<file path="config.mk">
export PLATFORM = ihp-sg13g2
export DESIGN_NAME = alu_issue_flat
export DESIGN_NICKNAME = d
export VERILOG_FILES = /design/src/rtl/alu_issue_pkg.sv /design/src/rtl/alu_issue_if.sv /design/src/rtl/alu_issue_imm_gen.sv /design/src/rtl/alu_issue.sv /design/src/flat_wrapper.sv
export VERILOG_INCLUDE_DIRS = /design/src /design/src/rtl
export SDC_FILE = /design/constraint.sdc
export NUM_CORES = 1
export LEC_CHECK = 0
export BUFFER_PORTS_ARGS = -buffer_cell sg13g2_buf_2
export CAP_MARGIN = 30
export CORE_ASPECT_RATIO = 0.75
export CORE_MARGIN = 24
export CORE_UTILIZATION = 43
export CTS_CLUSTER_DIAMETER = 120
export DETAILED_ROUTE_END_ITERATION = 6
export GPL_ROUTABILITY_DRIVEN = 0
export PLACE_DENSITY = 0.78
export SYNTH_ARGS = -nofsm -noshare
export SYNTH_HDL_FRONTEND = slang
export SYNTH_SLANG_ARGS = --single-unit
</file>
<file path="constraint.sdc">
create_clock -name clk -period 1.64 [get_ports clk]
set_clock_uncertainty 0.1 [all_clocks]
set_input_delay 0.082 -clock clk [delete_from_list [all_inputs] [get_ports clk]]
set_output_delay 0.082 -clock clk [all_outputs]
set_load 0.1 [all_outputs]
</file>
<file path="src/rtl/types.sv">
// Shared ALU operation codes and datapath width for the core.
// Guarded so every file that needs the codes can pull them in.
`ifndef TYPES_SV
`define TYPES_SV

`define DATA_WIDTH   32
`define ALU_SEL_SIZE 4

`define ALU_ADD     4'd0
`define ALU_SUB     4'd1
`define ALU_SLL     4'd2
`define ALU_SLT     4'd3
`define ALU_SLTU    4'd4
`define ALU_XOR     4'd5
`define ALU_SRL     4'd6
`define ALU_SRA     4'd7
`define ALU_OR      4'd8
`define ALU_AND     4'd9
`define ALU_CMP     4'd10
`define ALU_NOP     4'd14
`define ALU_INVALID 4'd15

`endif

</file>
<file path="src/rtl/alu_issue_pkg.sv">
// Decode constants and the issue payload bundle shared by the
// alu_issue stage, its interfaces and its immediate generator.
`include "types.sv"

package issue_pkg;

  localparam int XLEN  = 32;
  localparam int SEL_W = `ALU_SEL_SIZE;

  typedef logic [SEL_W-1:0] sel_t;

  localparam sel_t A_ADD  = `ALU_ADD;
  localparam sel_t A_SUB  = `ALU_SUB;
  localparam sel_t A_SLL  = `ALU_SLL;
  localparam sel_t A_SLT  = `ALU_SLT;
  localparam sel_t A_SLTU = `ALU_SLTU;
  localparam sel_t A_XOR  = `ALU_XOR;
  localparam sel_t A_SRL  = `ALU_SRL;
  localparam sel_t A_SRA  = `ALU_SRA;
  localparam sel_t A_OR   = `ALU_OR;
  localparam sel_t A_AND  = `ALU_AND;
  localparam sel_t A_CMP  = `ALU_CMP;
  localparam sel_t A_NOP  = `ALU_NOP;
  localparam sel_t A_INV  = `ALU_INVALID;

  localparam logic [6:0] OPC_OP    = 7'b0110011;
  localparam logic [6:0] OPC_IMM   = 7'b0010011;
  localparam logic [6:0] OPC_LUI   = 7'b0110111;
  localparam logic [6:0] OPC_AUIPC = 7'b0010111;
  localparam logic [6:0] OPC_BR    = 7'b1100011;

  localparam logic [2:0] F3_ADD  = 3'b000;
  localparam logic [2:0] F3_SLL  = 3'b001;
  localparam logic [2:0] F3_SLT  = 3'b010;
  localparam logic [2:0] F3_SLTU = 3'b011;
  localparam logic [2:0] F3_XOR  = 3'b100;
  localparam logic [2:0] F3_SR   = 3'b101;
  localparam logic [2:0] F3_OR   = 3'b110;
  localparam logic [2:0] F3_AND  = 3'b111;

  localparam logic [2:0] F3_BEQ  = 3'b000;
  localparam logic [2:0] F3_BNE  = 3'b001;
  localparam logic [2:0] F3_BLT  = 3'b100;
  localparam logic [2:0] F3_BGE  = 3'b101;
  localparam logic [2:0] F3_BLTU = 3'b110;
  localparam logic [2:0] F3_BGEU = 3'b111;

  localparam logic [6:0] F7_Z   = 7'b0000000;
  localparam logic [6:0] F7_ALT = 7'b0100000;

  typedef struct packed {
    logic [XLEN-1:0] a;
    logic [XLEN-1:0] b;
    sel_t            sel;
    logic [4:0]      rd;
    logic            rd_we;
    logic            is_branch;
    logic            br_invert;
    logic            illegal;
  } issue_t;

  function automatic sel_t f3_op(logic [2:0] f3);
    sel_t s;
    s = A_ADD;
    unique case (f3)
      F3_ADD:  s = A_ADD;
      F3_SLL:  s = A_SLL;
      F3_SLT:  s = A_SLT;
      F3_SLTU: s = A_SLTU;
      F3_XOR:  s = A_XOR;
      F3_SR:   s = A_SRL;
      F3_OR:   s = A_OR;
      F3_AND:  s = A_AND;
    endcase
    return s;
  endfunction

endpackage

</file>
<file path="src/rtl/alu_issue_if.sv">
// Upstream (register read) and downstream (execute) handshake
// bundles for the alu_issue stage.
interface issue_in_if #(parameter int DW = 32);
  logic          in_valid;
  logic          in_ready;
  logic [31:0]   in_instr;
  logic [DW-1:0] in_pc;
  logic [DW-1:0] in_rs1;
  logic [DW-1:0] in_rs2;

  modport master (
    output in_valid, in_instr, in_pc, in_rs1, in_rs2,
    input  in_ready
  );
  modport slave (
    input  in_valid, in_instr, in_pc, in_rs1, in_rs2,
    output in_ready
  );
endinterface

interface issue_out_if #(parameter int DW = 32);
  import issue_pkg::*;
  logic          out_valid;
  logic          out_ready;
  logic [DW-1:0] alu_a;
  logic [DW-1:0] alu_b;
  sel_t          alu_sel;
  logic [4:0]    rd;
  logic          rd_we;
  logic          is_branch;
  logic          br_invert;
  logic          illegal;

  modport master (
    output out_valid, alu_a, alu_b, alu_sel, rd,
    output rd_we, is_branch, br_invert, illegal,
    input  out_ready
  );
  modport slave (
    input  out_valid, alu_a, alu_b, alu_sel, rd,
    input  rd_we, is_branch, br_invert, illegal,
    output out_ready
  );
endinterface

</file>
<file path="src/rtl/alu_issue_imm_gen.sv">
// I/U immediates and shift amount extracted from an RV32I word.
module imm_gen
  import issue_pkg::*;
(
  input  logic [31:0]     instr,
  output logic [XLEN-1:0] imm_i,
  output logic [XLEN-1:0] imm_u,
  output logic [XLEN-1:0] shamt
);

  logic unused_lo;

  assign imm_i     = {{20{instr[31]}}, instr[31:20]};
  assign imm_u     = {instr[31:12], 12'b0};
  assign shamt     = {27'b0, instr[24:20]};
  assign unused_lo = ^instr[11:0];

endmodule

</file>
<file path="src/rtl/alu_issue.sv">
// Decode-and-issue stage: RV32I word to ALU select/operands,
// held in a one-entry valid/ready output register.
`include "types.sv"

module alu_issue
  import issue_pkg::*;
#(
  parameter int DATA_WIDTH = `DATA_WIDTH
) (
  input  logic        clk,
  input  logic        rst,
  input  logic        flush,
  issue_in_if.slave   up,
  issue_out_if.master dn
);

  logic [31:0] instr;
  logic [6:0]  opc;
  logic [2:0]  f3;
  logic [6:0]  f7;
  logic [XLEN-1:0] imm_i, imm_u, shamt;
  logic        legal, wr, acc;
  issue_t      d, q;
  logic        vld;

  assign instr = up.in_instr;
  assign opc   = instr[6:0];
  assign f3    = instr[14:12];
  assign f7    = instr[31:25];

  imm_gen u_imm (
    .instr (instr),
    .imm_i (imm_i),
    .imm_u (imm_u),
    .shamt (shamt)
  );

  always_comb begin
    d     = '0;
    legal = 1'b1;
    wr    = 1'b0;
    d.rd  = instr[11:7];
    unique case (1'b1)
      (opc == OPC_IMM): begin
        wr    = 1'b1;
        d.a   = up.in_rs1;
        d.b   = imm_i;
        d.sel = f3_op(f3);
        if (f3 == F3_SLL) begin
          d.b   = shamt;
          legal = (f7 == F7_Z);
        end else if (f3 == F3_SR) begin
          d.b   = shamt;
          d.sel = (f7 == F7_ALT) ? A_SRA : A_SRL;
          legal = (f7 == F7_Z) || (f7 == F7_ALT);
        end
      end
      (opc == OPC_OP): begin
        wr  = 1'b1;
        d.a = up.in_rs1;
        d.b = up.in_rs2;
        if (f7 == F7_Z) begin
          d.sel = f3_op(f3);
        end else if (f7 == F7_ALT) begin
          d.sel = (f3 == F3_ADD) ? A_SUB : A_SRA;
          legal = (f3 == F3_ADD) || (f3 == F3_SR);
        end else begin
          legal = 1'b0;
        end
      end
      (opc == OPC_LUI): begin
        wr    = 1'b1;
        d.b   = imm_u;
        d.sel = A_ADD;
      end
      (opc == OPC_AUIPC): begin
        wr    = 1'b1;
        d.a   = up.in_pc;
        d.b   = imm_u;
        d.sel = A_ADD;
      end
      (opc == OPC_BR): begin
        d.a         = up.in_rs1;
        d.b         = up.in_rs2;
        d.is_branch = 1'b1;
        d.br_invert = f3[0];
        unique case (f3)
          F3_BEQ, F3_BNE:   d.sel = A_CMP;
          F3_BLT, F3_BGE:   d.sel = A_SLT;
          F3_BLTU, F3_BGEU: d.sel = A_SLTU;
          default:          legal = 1'b0;
        endcase
      end
      default: legal = 1'b0;
    endcase
    // illegal entries still issue, but carry no operands or branch info
    if (!legal) begin
      d.a         = '0;
      d.b         = '0;
      d.sel       = A_INV;
      d.is_branch = 1'b0;
      d.br_invert = 1'b0;
    end
    d.illegal = !legal;
    d.rd_we   = legal && wr && (d.rd != 5'd0);
  end

  assign up.in_ready = !flush && (!vld || dn.out_ready);
  assign acc         = up.in_valid && up.in_ready;

  always_ff @(posedge clk or posedge rst) begin
    if (rst) begin
      vld   <= 1'b0;
      q     <= '0;
      q.sel <= A_NOP;
    end else if (flush) begin
      vld <= 1'b0;
    end else if (acc) begin
      vld <= 1'b1;
      q   <= d;
    end else if (dn.out_ready) begin
      vld <= 1'b0;
    end
  end

  assign dn.out_valid = vld;
  assign dn.alu_a     = q.a;
  assign dn.alu_b     = q.b;
  assign dn.alu_sel   = q.sel;
  assign dn.rd        = q.rd;
  assign dn.rd_we     = q.rd_we;
  assign dn.is_branch = q.is_branch;
  assign dn.br_invert = q.br_invert;
  assign dn.illegal   = q.illegal;

endmodule

</file>
<file path="src/flat_wrapper.sv">
// flat-port wrapper written by rule: the top's interface ports become plain ports
module alu_issue_flat import issue_pkg::*;
#(
  parameter int DATA_WIDTH = `DATA_WIDTH
)
  (clk, rst, flush, up_in_valid, up_in_instr, up_in_pc, up_in_rs1, up_in_rs2, up_in_ready, dn_out_valid, dn_alu_a, dn_alu_b, dn_alu_sel, dn_rd, dn_rd_we, dn_is_branch, dn_br_invert, dn_illegal, dn_out_ready);
  issue_in_if #(.DW(32)) up_i ();
  issue_out_if #(.DW(32)) dn_i ();
  input  logic clk;
  input  logic rst;
  input  logic flush;
  input wire logic [$bits(up_i.in_valid)-1:0] up_in_valid;
  input wire logic [$bits(up_i.in_instr)-1:0] up_in_instr;
  input wire logic [$bits(up_i.in_pc)-1:0] up_in_pc;
  input wire logic [$bits(up_i.in_rs1)-1:0] up_in_rs1;
  input wire logic [$bits(up_i.in_rs2)-1:0] up_in_rs2;
  output wire logic [$bits(up_i.in_ready)-1:0] up_in_ready;
  output wire logic [$bits(dn_i.out_valid)-1:0] dn_out_valid;
  output wire logic [$bits(dn_i.alu_a)-1:0] dn_alu_a;
  output wire logic [$bits(dn_i.alu_b)-1:0] dn_alu_b;
  output wire logic [$bits(dn_i.alu_sel)-1:0] dn_alu_sel;
  output wire logic [$bits(dn_i.rd)-1:0] dn_rd;
  output wire logic [$bits(dn_i.rd_we)-1:0] dn_rd_we;
  output wire logic [$bits(dn_i.is_branch)-1:0] dn_is_branch;
  output wire logic [$bits(dn_i.br_invert)-1:0] dn_br_invert;
  output wire logic [$bits(dn_i.illegal)-1:0] dn_illegal;
  input wire logic [$bits(dn_i.out_ready)-1:0] dn_out_ready;
  assign up_i.in_valid = up_in_valid;
  assign up_i.in_instr = up_in_instr;
  assign up_i.in_pc = up_in_pc;
  assign up_i.in_rs1 = up_in_rs1;
  assign up_i.in_rs2 = up_in_rs2;
  assign up_in_ready = up_i.in_ready;
  assign dn_out_valid = dn_i.out_valid;
  assign dn_alu_a = dn_i.alu_a;
  assign dn_alu_b = dn_i.alu_b;
  assign dn_alu_sel = dn_i.alu_sel;
  assign dn_rd = dn_i.rd;
  assign dn_rd_we = dn_i.rd_we;
  assign dn_is_branch = dn_i.is_branch;
  assign dn_br_invert = dn_i.br_invert;
  assign dn_illegal = dn_i.illegal;
  assign dn_i.out_ready = dn_out_ready;
  alu_issue #(.DATA_WIDTH(DATA_WIDTH)) u_core (.clk(clk), .rst(rst), .flush(flush), .up(up_i), .dn(dn_i));
endmodule
</file>
<file path="ihp-sg13g2_excerpts/config.mk">
# Some lines of ihp-sg13g2/config.mk
# A value set with ?= is a default, which the design's own settings replace.
export DONT_USE_CELLS += \
sg13g2_lgcp_1 \
sg13g2_sighold \
sg13g2_slgcp_1 \
sg13g2_dfrbp_2
export MIN_ROUTING_LAYER    ?= Metal2
export MAX_ROUTING_LAYER    ?= Metal5
</file>
<file path="ihp-sg13g2_excerpts/tech.lef">
# Some lines of ihp-sg13g2/lef/sg13g2_tech.lef
LAYER Metal2
  TYPE ROUTING ;
  DIRECTION VERTICAL ;
  PITCH 0.48 ;
  WIDTH 0.20 ;
END Metal2
LAYER Metal3
  TYPE ROUTING ;
  DIRECTION HORIZONTAL ;
  PITCH 0.42 ;
  WIDTH 0.20 ;
END Metal3
LAYER Metal4
  TYPE ROUTING ;
  DIRECTION VERTICAL ;
  PITCH 0.48 ;
  WIDTH 0.20 ;
END Metal4
LAYER Metal5
  TYPE ROUTING ;
  DIRECTION HORIZONTAL ;
  PITCH 0.42 ;
  WIDTH 0.20 ;
END Metal5
# Some lines of ihp-sg13g2/lef/sg13g2_stdcell.lef
SITE CoreSite
  CLASS CORE ;
  SIZE 0.48 BY 3.78 ;
END CoreSite
</file>
<file path="ihp-sg13g2_excerpts/setRC.tcl">
# Some lines of ihp-sg13g2/setRC.tcl
# kohm/um and pF/um, for estimates until the routed wires are extracted.
set_layer_rc -layer Metal2 -resistance 2.53519E-03 -capacitance 1.69121E-04
set_layer_rc -layer Metal3 -resistance 1.54329E-03 -capacitance 1.82832E-04
set_layer_rc -layer Metal4 -resistance 6.31424E-04 -capacitance 1.66454E-04
set_layer_rc -layer Metal5 -resistance 6.84051E-04 -capacitance 8.57431E-05
set_wire_rc -signal -resistance 2.07259E-03 -capacitance 1.73072E-04
set_wire_rc -clock -resistance 2.48603E-03 -capacitance 1.44812E-04
</file>
<file path="ihp-sg13g2_excerpts/cells.lib">
/* Excerpt of the cell library that the flow read, with its values unchanged. It holds, for a
   selection of cell families, the type with the most total area after synthesis of the first run.
   Some cells of the worst setup path after synthesis of the first run are included. Some of that
   path's arcs have their delay table, in full. Other cells, attributes and tables are omitted. */
/* ihp-sg13g2/lib/sg13g2_stdcell_typ_1p20V_25C.lib */
library (sg13g2_stdcell_typ_1p20V_25C) {
  delay_model : table_lookup;
  capacitive_load_unit (1,pf);
  leakage_power_unit : "1pW";
  time_unit : "1ns";
  voltage_unit : "1V";
  nom_temperature : 25;
  nom_voltage : 1.2;
  operating_conditions (sg13g2_stdcell_typ_1p20V_25C) {
    process : 1;
    temperature : 25;
    voltage : 1.2;
  }
  lu_table_template (TIMING_DELAY_7x7ds1) {
    variable_1 : input_net_transition;
    variable_2 : total_output_net_capacitance;
  }
  cell (sg13g2_a21oi_1) {
    area : 9.072;
    pin (Y) {
      direction : "output";
      function : "!((A1*A2)+B1)";
      max_capacitance : 0.3;
      timing () {
        related_pin : "A1";
        timing_sense : negative_unate;
        timing_type : combinational;
        cell_rise (TIMING_DELAY_7x7ds1) {
          index_1 ("0.0186, 0.0966, 0.174, 0.3294, 0.6408, 1.263, 2.5074");
          index_2 ("0.001, 0.0234, 0.039, 0.0648, 0.108, 0.18, 0.3");
          values ( \
            "0.0469102, 0.178703, 0.268736, 0.417645, 0.666346, 1.08112, 1.77306", \
            "0.0726478, 0.211162, 0.301619, 0.450773, 0.700058, 1.11469, 1.80719", \
            "0.0867366, 0.238452, 0.33006, 0.479457, 0.728737, 1.14493, 1.8359", \
            "0.104241, 0.286579, 0.384197, 0.536899, 0.787412, 1.20277, 1.8944", \
            "0.123357, 0.362764, 0.476565, 0.644055, 0.90416, 1.32262, 2.015", \
            "0.142695, 0.469674, 0.613915, 0.814119, 1.10644, 1.5496, 2.25152", \
            "0.167298, 0.610371, 0.806202, 1.06678, 1.42268, 1.93598, 2.69387" \
          );
        }
      }
    }
    pin (A1) {
      direction : "input";
      capacitance : 0.00301392;
    }
    pin (A2) {
      direction : "input";
      capacitance : 0.00304949;
    }
    pin (B1) {
      direction : "input";
      capacitance : 0.00287829;
    }
  }
  cell (sg13g2_a22oi_1) {
    area : 10.8486;
    cell_leakage_power : 138.865;
    pin (Y) {
      direction : "output";
      function : "!((A1*A2)+(B1*B2))";
      max_capacitance : 0.3;
    }
    pin (A1) {
      direction : "input";
      capacitance : 0.00310361;
    }
    pin (A2) {
      direction : "input";
      capacitance : 0.00309569;
    }
    pin (B1) {
      direction : "input";
      capacitance : 0.00303787;
    }
    pin (B2) {
      direction : "input";
      capacitance : 0.00301539;
    }
  }
  cell (sg13g2_buf_1) {
    area : 7.2576;
    cell_leakage_power : 110.317;
    pin (X) {
      direction : "output";
      function : "A";
      max_capacitance : 0.3;
    }
    pin (A) {
      direction : "input";
      capacitance : 0.00226339;
    }
  }
  cell (sg13g2_dfrbpq_1) {
    area : 48.9888;
    cell_leakage_power : 510.516;
    pin (Q) {
      direction : "output";
      function : "IQ";
      max_capacitance : 0.3;
    }
    pin (CLK) {
      direction : "input";
      capacitance : 0.00276968;
    }
    pin (D) {
      direction : "input";
      capacitance : 0.00141962;
    }
    pin (RESET_B) {
      direction : "input";
      capacitance : 0.00508666;
    }
    ff (IQ,IQN) {
      clear : "RESET_B'";
      clocked_on : "CLK";
      next_state : "D";
    }
  }
  cell (sg13g2_nand2_1) {
    area : 7.2576;
    cell_leakage_power : 81.2456;
    pin (Y) {
      direction : "output";
      function : "!(A*B)";
      max_capacitance : 0.3;
    }
    pin (A) {
      direction : "input";
      capacitance : 0.00288593;
    }
    pin (B) {
      direction : "input";
      capacitance : 0.00297812;
    }
  }
  cell (sg13g2_nand2b_2) {
    area : 14.5152;
    pin (Y) {
      direction : "output";
      function : "!(!A_N*B)";
      max_capacitance : 0.6;
      timing () {
        related_pin : "A_N";
        timing_sense : positive_unate;
        timing_type : combinational;
        cell_fall (TIMING_DELAY_7x7ds1) {
          index_1 ("0.0186, 0.0966, 0.174, 0.3294, 0.6408, 1.263, 2.5074");
          index_2 ("0.001, 0.0468, 0.078, 0.1296, 0.216, 0.36, 0.6");
          values ( \
            "0.0842136, 0.188233, 0.254974, 0.364938, 0.548765, 0.855287, 1.36588", \
            "0.122387, 0.226631, 0.293458, 0.40356, 0.587554, 0.894106, 1.40512", \
            "0.148539, 0.254066, 0.320917, 0.431082, 0.615266, 0.92166, 1.43262", \
            "0.18721, 0.295218, 0.362141, 0.472347, 0.656424, 0.963047, 1.47398", \
            "0.240283, 0.354225, 0.421262, 0.53126, 0.715459, 1.02227, 1.53309", \
            "0.305728, 0.43165, 0.497936, 0.608675, 0.79228, 1.09934, 1.60973", \
            "0.386684, 0.53154, 0.601177, 0.71073, 0.894434, 1.20021, 1.71059" \
          );
        }
      }
    }
    pin (A_N) {
      direction : "input";
      capacitance : 0.00219968;
    }
    pin (B) {
      direction : "input";
      capacitance : 0.00561566;
    }
  }
  cell (sg13g2_o21ai_1) {
    area : 9.072;
    cell_leakage_power : 126.64;
    pin (Y) {
      direction : "output";
      function : "!((A1+A2)*B1)";
      max_capacitance : 0.3;
    }
    pin (A1) {
      direction : "input";
      capacitance : 0.00337155;
    }
    pin (A2) {
      direction : "input";
      capacitance : 0.0033406;
    }
    pin (B1) {
      direction : "input";
      capacitance : 0.00320963;
    }
  }
}
</file>
Cells and area after synthesis of the first run, for the excerpt's cell types

Instances and area:

| cell             | number | area of all instances (um^2) |
|---|---|---|
| dfrbpq_1         | 78     | 3,821.1 |
| o21ai_1          | 79     | 716.7 |
| nand2_1          | 78     | 566.1 |
| a22oi_1          | 45     | 488.2 |
| buf_1            | 22     | 159.7 |
| a21oi_1          | 6      | 54.4 |
| nand2b_2         | 1      | 14.5 |
| other types (23) | 92     | 1,130.4 |
| total            | 401    | 6,951.1 |

Slew, load and delay along the worst setup path after synthesis of the first run

No wires, ideal clock.

Path kind: flip-flop to flip-flop
Launch clock arrival: 0.0000 ns

Arcs:

| cell     | arc      | edge in and out | slew at the input (ns) | fanout | output load (pF) | cell delay (ns) | output arrival (ns) |
|---|---|---|---|---|---|---|---|
| dfrbpq_1 | CLK -> Q | rise -> fall    | 0.0000                 | 3      | 0.1061           | 0.3832          | 0.3832 |
| a21oi_1  | A1 -> Y  | fall -> rise    | 0.3255                 | 2      | 0.1031           | 0.7575          | 1.1407 |
| nand2_1  | B -> Y   | rise -> fall    | 0.8617                 | 1      | 0.0022           | 0.1423          | 1.2830 |
| buf_1    | A -> X   | fall -> fall    | 0.1155                 | 10     | 0.0250           | 0.1510          | 1.4340 |
| nand2b_2 | A_N -> Y | fall -> fall    | 0.0855                 | 1      | 0.0036           | 0.1228          | 1.5568 |
| buf_4    | A -> X   | fall -> fall    | 0.0542                 | 4      | 0.0162           | 0.0901          | 1.6469 |
| buf_8    | A -> X   | fall -> fall    | 0.0286                 | 10     | 0.0482           | 0.0844          | 1.7313 |
| buf_8    | A -> X   | fall -> fall    | 0.0337                 | 10     | 0.0328           | 0.0815          | 1.8128 |
| o21ai_1  | A1 -> Y  | fall -> rise    | 0.0283                 | 1      | 0.0014           | 0.0732          | 1.8860 |

Data arrival time: 1.8860 ns
Required time: 1.4115 ns
Path slack: -0.4745 ns

==> results of run 1 <==
[cells in the mapped netlist, drive strengths merged]
cell / instances / area (um2)
nor3: 6 / 68.95
a22oi: 45 / 488.2
nor2: 7 / 50.80
nand3: 1 / 9.072
and2: 6 / 56.25
a221oi: 20 / 290.3
and4: 2 / 29.03
dfrbpq: 78 / 3821
or4: 1 / 14.52
o21ai: 79 / 716.7
inv: 10 / 54.43
nand4: 4 / 43.55
nor2b: 4 / 39.92
mux2: 6 / 108.9
a21oi: 6 / 54.43
nand2: 78 / 566.1
buf: 34 / 366.5
a21o: 1 / 12.70
nand3b: 2 / 25.40
nor4: 2 / 43.55
and3: 1 / 12.70
or2: 1 / 9.072
nand2b: 7 / 68.95
[layer usage]
| layer | global-route usage (%) | vias to the layer above | share of wire, % |
|---|---|---|---|
| Metal4 | 1.426 | 0 | 7.2 |
| Metal1 | - | 2304 | - |
| Metal2 | 30.09 | 2329 | 54 |
| Metal3 | 15.28 | 270 | 39 |
| Metal5 | 0 | - | 0 |
[area by class of cell]
type	count	share of cell area, %
timing repair buffer	407	38.26
sequential	78	32.05
multi-input combinational	279	22.83
clock buffer	17	6.286
inverter	10	0.4718
clock inverter	2	0.09132
[cell families (layout without fill, tap and decap cells)]
| logic type | count (synthesis) | in the layout |
|---|---|---|
| mux | 6 | 6 |
| compound gates | 151 | 151 |
| flops | 78 | 78 |
| buf+inv | 44 | 436 |
| simple gates | 122 | 122 |
[repair_timing]
action	in CTS	in global routing
setup buffers	0	1
setup endpoints to repair	0	39
gates resized for setup	0	3
hold buffers	127	0
endpoints found under the hold margin	78	0
[sequential cells by signal, summed over array words and instances, names as in the netlist]
| signal | cells |
|---|---|
| u_core.dn.alu_a | 32 |
| u_core.dn.alu_b | 32 |
| u_core.dn.rd_we | 1 |
| u_core.dn.rd | 5 |
| u_core.dn.alu_sel | 4 |
| u_core.dn.illegal | 1 |
| u_core.dn.is_branch | 1 |
| u_core.dn.br_invert | 1 |
| u_core.dn.out_valid | 1 |
[where the power goes]
part	switching (uW)	internal [uW]
Sequential	9.77	2600
Clock	630	1460
Combinational	278	252
Total	918	4320
[critical path, delay by kind of cell]
kind	cells	cell delay (ns)
AOI/OAI and AO/OA	2	0.19
buffers and inverters	6	0.90
and+or+nand+nor	3	0.46
[worst paths after layout]
kind                       slack [ns]             endpoint  cells past startpoint                 from
max                              0.06  u_core.dn.alu_a[24]                     11       up_in_instr[3]
min                              0.01  u_core.dn.alu_b[29]                      3      up_in_instr[29]
max reg2reg                      0.30  u_core.dn.alu_a[24]                      6  u_core.dn.out_valid
min reg2reg                      0.18   u_core.dn.alu_a[9]                      2   u_core.dn.alu_a[9]
max in group asynchronous        0.61  u_core.dn.br_invert                      5                  rst
min in group asynchronous        0.34  u_core.dn.alu_a[19]                      3                  rst
[per-stage QoR]
step | hold WS, ns | setup slack, ns | cell area (um2) | TNS (ns) | util (%)
3_5_place_dp | 0.1357 | 0.07453 | 9065 | 0 | 58.50
2_1_floorplan | 0.03785 | -0.1081 | 7058 | -6.312 | -
3_3_place_gp | 0.1152 | 0.1695 | 9065 | 0 | 58.50
6_report | 0.01161 | 0.05592 | 11920 | 0 | 76.93
4_1_cts | 0.00004760 | 0.04653 | 11900 | 0 | 76.79
5_1_grt | 0.009450 | -0.01239 | 11920 | -0.02925 | 76.93
==> flow_metrics.tcl, run 1 <==
set metrics [dict create \
    status "finished with violations" \
    violations "max-fanout violations" \
    multiInputGateArea_um2 2722 \
    dr_wl_metal3_um 10300 \
    syn_nets 534 \
    wl_metal4_um 1903 \
    drive_gt1_share_pct 32.28 \
    ys_ff_latch 78 \
    synth_simple_gate_area_share_pct 14.93 \
    well_tap_count 0 \
    startpoint_type "input port" \
    wl_metal2_um 14090 \
    ant_nets 0 \
    viasPerCell 6.183 \
    power.density_nw_per_um2 439.3 \
    fillers 600 \
    io_pins 212 \
    slowest_stage "dlygate4sd3_1" \
    grt_pass1_vias 4877 \
    fmax_ghz 0.6313 \
    clk_pin_slew_worst_paths_ns 0.03 \
    critPathMaxFanout 8 \
    grt_max_degree 17 \
    ir_drop_mv 4.583 \
    core_um2 15500 \
    clk_latency_ns 0.30 \
    path_class "input port to flip-flop" \
    synth_comb_area_leader "compound AO/OA/AOI/OAI gates" \
    fin_crit_ns 1.584 \
    synthesis.yosys.warnings 1 \
    leakagePower_uw 0.3501 \
    ctsHtreeMaxLevel 4 \
    finalHoldViolCount 0 \
    finalCritPeriodShare_pct 96.59 \
    cts_buffers 17 \
    cpPeakStageDelay_ns 0.40 \
    final_common_cell "buf_2" \
    worst_slew_pin_slew_ns 0.2629 \
    drv_fanout 1 \
    overflow 0 \
    arrival_ns 1.64 \
    drtIter0Drc 451 \
    crit_top_cell "buf_2" \
    hold_class "input port to flip-flop" \
    crit_required_ns 1.69 \
    syn_area_um2 6953 \
    endpoint_kind "flip-flop" \
    drc 0 \
    vias 4903 \
    dp.cells 646 \
    seq_area_um2 3821 \
    final-max-slew-violation-count 0 \
    cts_num_sinks 78 \
    floorplan.rows 28 \
    synth-xor-area-share_pct 0 \
    grt_pass1_wl_um 37750 \
    wire_per_inst_um 33.17 \
    drt_wl_total_um 26300 \
    drv_cap 0 \
    tritoncts "built" \
    antenna_cells 0 \
    die_h_um 158.1 \
    slew-limit-headroom_pct 89.52 \
    cts_buffer_depth 2 \
    nets 926 \
    io_buffer_count 211 \
    syn_area_per_cell_um2 17.34 \
    synthDistinctLibCells 30 \
    firstDrtPassIters 5 \
    power.total_uw 5236 \
    start_util_pct 44.87 \
    antenna_found_initial 0 \
    syn_inst 401 \
    dieArea_um2 30810 \
    area_growth_pct 71.45 \
    synth_compound_area_share_pct 22.48 \
    hpwl_um 18590 \
    track_usage_pct 11.14 \
    dieWidth_um 194.8 \
    root_buffer "buf_8" \
    path_cells "buf_2, nand3b_1, buf_4, buf_1, nor3_1, and2_1, buf_8, buf_2, a22oi_1, dlygate4sd3_1, o21ai_1" \
    fin_cells 793 \
    setup_viol 0 \
    synth_mux_area_share_pct 1.566 \
    final_cell_mix "buf_2 (222), dlygate4sd3_1 (127), o21ai_1 (79), nand2_1 (78), dfrbpq_1 (78)" \
    ys_seq_area_share_pct 54.97 \
]
(Power assumes the default switching activity.)
==> run 2, diff against run 1 <==
--- a/config.mk
+++ b/config.mk
@@ -6,15 +6,16 @@
 export SDC_FILE = /design/constraint.sdc
 export NUM_CORES = 1
 export LEC_CHECK = 0
-export BUFFER_PORTS_ARGS = -buffer_cell sg13g2_buf_2
+export ABC_CLOCK_PERIOD_IN_PS = 1640
 export CAP_MARGIN = 30
 export CORE_ASPECT_RATIO = 0.75
 export CORE_MARGIN = 24
-export CORE_UTILIZATION = 43
+export CORE_UTILIZATION = 53
 export CTS_CLUSTER_DIAMETER = 120
 export DETAILED_ROUTE_END_ITERATION = 6
+export DONT_BUFFER_PORTS = 1
 export GPL_ROUTABILITY_DRIVEN = 0
-export PLACE_DENSITY = 0.78
+export PLACE_DENSITY = 0.74
 export SYNTH_ARGS = -nofsm -noshare
 export SYNTH_HDL_FRONTEND = slang
 export SYNTH_SLANG_ARGS = --single-unit
==> run 2 against run 1 <==
Largest power group unchanged. Worst setup slack better by 0.027 ns. The run still ends with max-fanout violations unresolved. Register-to-register slack got worse by 0.06 ns. Global-route usage grew 0.22 points.
==> flow_metrics.tcl, run 2 (same netlist as run 1, synthesis figures left out) <==
set metrics [dict create \
    status "finished with violations" \
    violations "max-fanout violations" \
    clk_latency_ns 0.33 \
    grt_pass1_wl_um 33690 \
    fin_crit_ns 1.557 \
    top_usage_layer "Metal2" \
    grt_util_metal3_pct 15.73 \
    well_tap_count 0 \
    io_pins 212 \
    overflow 0 \
    start_util_pct 55.74 \
    startpoint_type "input port" \
    area_growth_pct 47.91 \
    finalHoldViolCount 0 \
    drtIter0Drc 435 \
    endpoint_kind "flip-flop" \
    vias 4518 \
    ant_nets 0 \
    drive_gt1_share_pct 5.564 \
    power.density_nw_per_um2 413.8 \
    grt_max_degree 17 \
    hpwl_um 16370 \
    track_usage_pct 11.36 \
    worst-r2r-setup-slack_ns 0.24 \
    leakagePower_uw 0.2353 \
    root_buffer "buf_4" \
    crit_end "u_core.dn.alu_a[23]" \
    cts_buffer_depth 2 \
    setup_viol 0 \
    final_common_cell "buf_1" \
    reg2reg_depth 4 \
    fin_cells 665 \
    floorplan.rows 25 \
    hold_class "input port to flip-flop" \
    fillers 434 \
    final_cell_mix "buf_1 (136), dlygate4sd3_1 (132), o21ai_1 (79), nand2_1 (78), dfrbpq_1 (78)" \
    seq_area_um2 3821 \
    antenna_cells 0 \
    slew-limit-headroom_pct 81.67 \
    core_um2 12470 \
    cts_buffers 17 \
    metal4_usage_pct 0.4739 \
    drv_cap 0 \
    drv_fanout 1 \
    worst_slew_pin_slew_ns 0.4597 \
    critPathMaxFanout 8 \
    fmax_ghz 0.6421 \
    cts_num_sinks 78 \
    dieWidth_um 180.3 \
    ctsResizeCount 0 \
    grtUsagemetal2_pct 31.24 \
    wire_per_inst_um 36.09 \
    drc 0 \
    firstDrtPassIters 5 \
    viasPerCell 6.794 \
    crit_required_ns 1.73 \
    critical_path.startpoint "up_in_instr[3]" \
    grt_pass1_vias 4265 \
    finalCritPeriodShare_pct 94.96 \
    multiInputGateArea_um2 2716 \
    worstReg2RegEnd "u_core.dn.out_valid" \
    ir_drop_mv 6.126 \
    drt_wl_total_um 24000 \
    antenna_found_initial 0 \
    path_class "input port to flip-flop" \
    whs_ns 0.005337 \
    io_buffer_count 0 \
    crit-reg2reg-launch "u_core.dn.out_valid" \
    dp.cells 511 \
    rsz0062_at_grt "false" \
    power.total_uw 4256 \
    ctsHtreeMaxLevel 4 \
    dieArea_um2 26530 \
    die_h_um 147.2 \
    nets 798 \
    clk_pin_slew_worst_paths_ns 0.03 \
    arrival_ns 1.65 \
    tritoncts "built" \
    final-max-slew-violation-count 0 \
]
## run 2: changes by cell type in the layout (fill, tap and decap cells not counted), sizes merged
cell and change:
buf -133, dlygate4sd3 +5
## run 2: metrics by stage
| step | TNS [ns] | setup slack, ns | utilization, % | area (um2) |
|---|---|---|---|---|
| global placement | 0 | 0.1537 | 61.70 | 7697 |
| floorplan | -6.312 | -0.1081 | - | 7058 |
| global route | 0 | 0.004189 | 82.44 | 10280 |
| finish | 0 | 0.08265 | 82.44 | 10280 |
| detailed placement | 0 | 0.08739 | 61.70 | 7697 |
| CTS | 0 | 0.06462 | 78.94 | 9847 |
## run 2: cell type report
type                    instances  area share (%)
inverters                      10          0.5469
clock buffers                  17           3.811
multi-input cells             279           26.41
repair buffers                279           31.97
flip-flops and latches         78           37.16
clock inverters                 2          0.1059
## run 2: critical path, cell delays in order
cell and delay [ns]:
nand3b_1 0.09, buf_4 0.11, nor3_2 0.17, or2_1 0.17, buf_8 0.11, buf_2 0.12, buf_2 0.16, a22oi_1 0.10
dlygate4sd3_1 0.41, o21ai_1 0.12
## run 2: timing repair
action,in CTS,in global routing
hold endpoints to repair,82,22
setup buffers,0,3
endpoints found under the setup margin,0,17
hold buffers,107,25
## run 2: layer usage
| metal | wire [um] | vias to the layer above |
|---|---|---|
| Metal3 | 9363 | 247 |
| Metal1 | - | 2056 |
| Metal2 | 13060 | 2211 |
| Metal4 | 1564 | 4 |
| Metal5 | 11 | - |
## run 2: power breakdown
part / total [uW] / switching (uW) / internal [uW]
Sequential: 2610 / 10.2 / 2600
Combinational: 406 / 237 / 170
Clock: 1240 / 501 / 738
Total: 4260 / 748 / 3510
## run 2: worst min-delay path by stage
| stage | from | endpoint | slack [ns] | cells past startpoint |
|---|---|---|---|---|
| after floorplan | flush | u_core.dn.out_valid | 0.04 | 1 |
| after global placement | flush | u_core.dn.out_valid | 0.05 | 1 |
| after detailed placement | flush | u_core.dn.out_valid | 0.05 | 1 |
| after CTS | up_in_rs2[30] | u_core.dn.alu_b[30] | -0.16 | 2 |
| after global routing | flush | u_core.dn.alu_b[6] | 0.01 | 5 |
| final | up_in_instr[2] | u_core.dn.alu_sel[0] | 0.005 | 4 |
==> run 3, diff against run 2 <==
--- a/config.mk
+++ b/config.mk
@@ -8,14 +8,16 @@
 export LEC_CHECK = 0
 export ABC_CLOCK_PERIOD_IN_PS = 1640
 export CAP_MARGIN = 30
+export CELL_PAD_IN_SITES_DETAIL_PLACEMENT = 0
+export CELL_PAD_IN_SITES_GLOBAL_PLACEMENT = 1
 export CORE_ASPECT_RATIO = 0.75
 export CORE_MARGIN = 24
-export CORE_UTILIZATION = 53
+export CORE_UTILIZATION = 42
 export CTS_CLUSTER_DIAMETER = 120
 export DETAILED_ROUTE_END_ITERATION = 6
 export DONT_BUFFER_PORTS = 1
 export GPL_ROUTABILITY_DRIVEN = 0
-export PLACE_DENSITY = 0.74
+export PLACE_DENSITY_LB_ADDON = 0.1
 export SYNTH_ARGS = -nofsm -noshare
 export SYNTH_HDL_FRONTEND = slang
 export SYNTH_SLANG_ARGS = --single-unit
==> run 3 against run 2 <==
The flow finishes with violations (negative hold slack, max-fanout violations). Die area is 18% higher. Combinational power shrank 2%. Register-to-register slack got worse by 0.03 ns. First-iteration DRC count is 22% lower. Non-clock buffer count shrank 9. Total power is 20% higher. Clock power rose by 69%. Critical endpoint is now u_core.dn.alu_a[29]. Largest cell class unchanged. Largest power group unchanged.
==> flow_metrics.tcl, run 3 (same netlist as run 1, synthesis figures left out) <==
set metrics [dict create \
    cts_num_sinks 78 \
    power.total_uw 5105 \
    critical_path.startpoint "up_in_instr[3]" \
    startpoint_type "input port" \
    well_tap_count 0 \
    die_h_um 159.4 \
    final-max-slew-violation-count 0 \
    path_cells "nand3b_1, nor3_2, or2_2, buf_2, buf_2, a22oi_1, dlygate4sd3_1, o21ai_1" \
    worst_slew_pin_slew_ns 0.4679 \
    wire_per_inst_um 35.37 \
    routed.top_layer "Metal4" \
    violations "negative hold slack, max-fanout violations" \
    io_pins 212 \
    power.density_nw_per_um2 486.0 \
    fin_crit_ns 1.551 \
    status "finished with violations" \
    firstDrtPassIters 4 \
    vias 4132 \
    ctsHtreeMaxLevel 4 \
    drtIter0Drc 339 \
    wl_metal4_um 443 \
    finalHoldViolCount 4 \
    arrival_ns 1.60 \
    clk_latency_ns 0.29 \
    finalCritPeriodShare_pct 94.59 \
    leakagePower_uw 0.4193 \
    nets 789 \
    timing.final.ws_setup_ns 0.08872 \
    overflow 0 \
    pre_cts_slack_ns 0.1327 \
    area_growth_pct 51.07 \
    dr_wl_metal3_um 10250 \
    slew-limit-headroom_pct 81.34 \
    final_common_cell "buf_1" \
    dieWidth_um 196.6 \
    cts_buffers 17 \
    drc 0 \
    critPathMaxFanout 8 \
    io_buffer_count 0 \
    slowest_stage "dlygate4sd3_1" \
    min-delay-start "up_in_instr[31]" \
    drv_fanout 1 \
    final_cell_mix "buf_1 (132), dlygate4sd3_1 (125), o21ai_1 (79), nand2_1 (78), dfrbpq_1 (78)" \
    track_usage_pct 9.488 \
    drv_cap 0 \
    dp.cells 512 \
    path_class "input port to flip-flop" \
    endpoint_kind "flip-flop" \
    crit_required_ns 1.69 \
    core_um2 15700 \
    floorplan.rows 28 \
    root_buffer "buf_8" \
    viasPerCell 6.299 \
    dieArea_um2 31340 \
    cpPeakStageDelay_ns 0.41 \
    cts_buffer_depth 2 \
    setup_viol 0 \
    antenna_cells 0 \
    grt_pass1_wl_um 33000 \
    crit_top_cell "buf_2" \
    hpwl_um 16950 \
    grt_max_degree 17 \
    fin_cells 656 \
    crit-reg2reg-launch "u_core.dn.out_valid" \
    whs_ns -0.01296 \
    grt_pass1_vias 4220 \
    hold_class "input port to flip-flop" \
    fmax_ghz 0.6446 \
    ant_nets 0 \
    clk_pin_slew_worst_paths_ns 0.03 \
    start_util_pct 44.29 \
    ir_drop_mv 7.783 \
    drt_wl_total_um 23200 \
    tritoncts "built" \
    antenna_found_initial 0 \
    drive_gt1_share_pct 6.250 \
    wl_metal2_um 12510 \
]
## run 3: cell type report
type	count	area (um2)
clock buffer	17	749.3
clock inverter	2	10.89
fill	736	5195
inverter	10	56.25
multi-input combinational	279	2720
sequential	78	3821
timing repair buffer	270	3146
## run 3: path summary, 6_finish.rpt
path,slack [ns],endpoint,cells past startpoint
worst max-delay path,0.09,u_core.dn.alu_a[29],8
worst min-delay path,-0.01,u_core.dn.alu_b[11],3
worst max register to register,0.21,u_core.dn.out_valid,4
worst min register to register,0.18,u_core.dn.alu_a[13],2
max in group asynchronous,1.03,u_core.dn.alu_b[25],3
min in group asynchronous,0.04,u_core.dn.alu_a[10],2
## run 3: repair_timing
action                                  in CTS  in global routing
endpoints found under the setup margin       0                  8
setup buffers                                0                  0
hold buffers                               107                 18
resized for setup                            0                  3
hold endpoints to repair                    76                 15
## run 3: routing by layer
metal | global-route usage (%) | vias up
Metal3 | 14.89 | 96
Metal5 | 0 | -
Metal1 | - | 2030
Metal4 | 0.1814 | 0
Metal2 | 23.86 | 2006
## run 3: stage by stage
stage | cell area (um2) | setup TNS (ns) | util [%]
6_report | 10500 | 0 | 66.91
5_1_grt | 10500 | -0.003234 | 66.91
4_1_cts | 10200 | 0 | 65.00
3_5_place_dp | 7697 | 0 | 49.03
3_3_place_gp | 7697 | 0 | 49.03
2_1_floorplan | 7058 | -6.312 | -
## run 3: report_power, final
group          total [uW]  switching [uW]  internal (uW)
Combinational         396             232            164
Clock                2100             634           1460
Sequential           2610            8.83           2600
Total                5100             875           4230
## run 3: worst max-delay path: cells and delay by family
family	cells	cell delay, ns
and+or+nand+nor	3	0.57
AOI/OAI and AO/OA	2	0.22
buffers and inverters	3	0.73
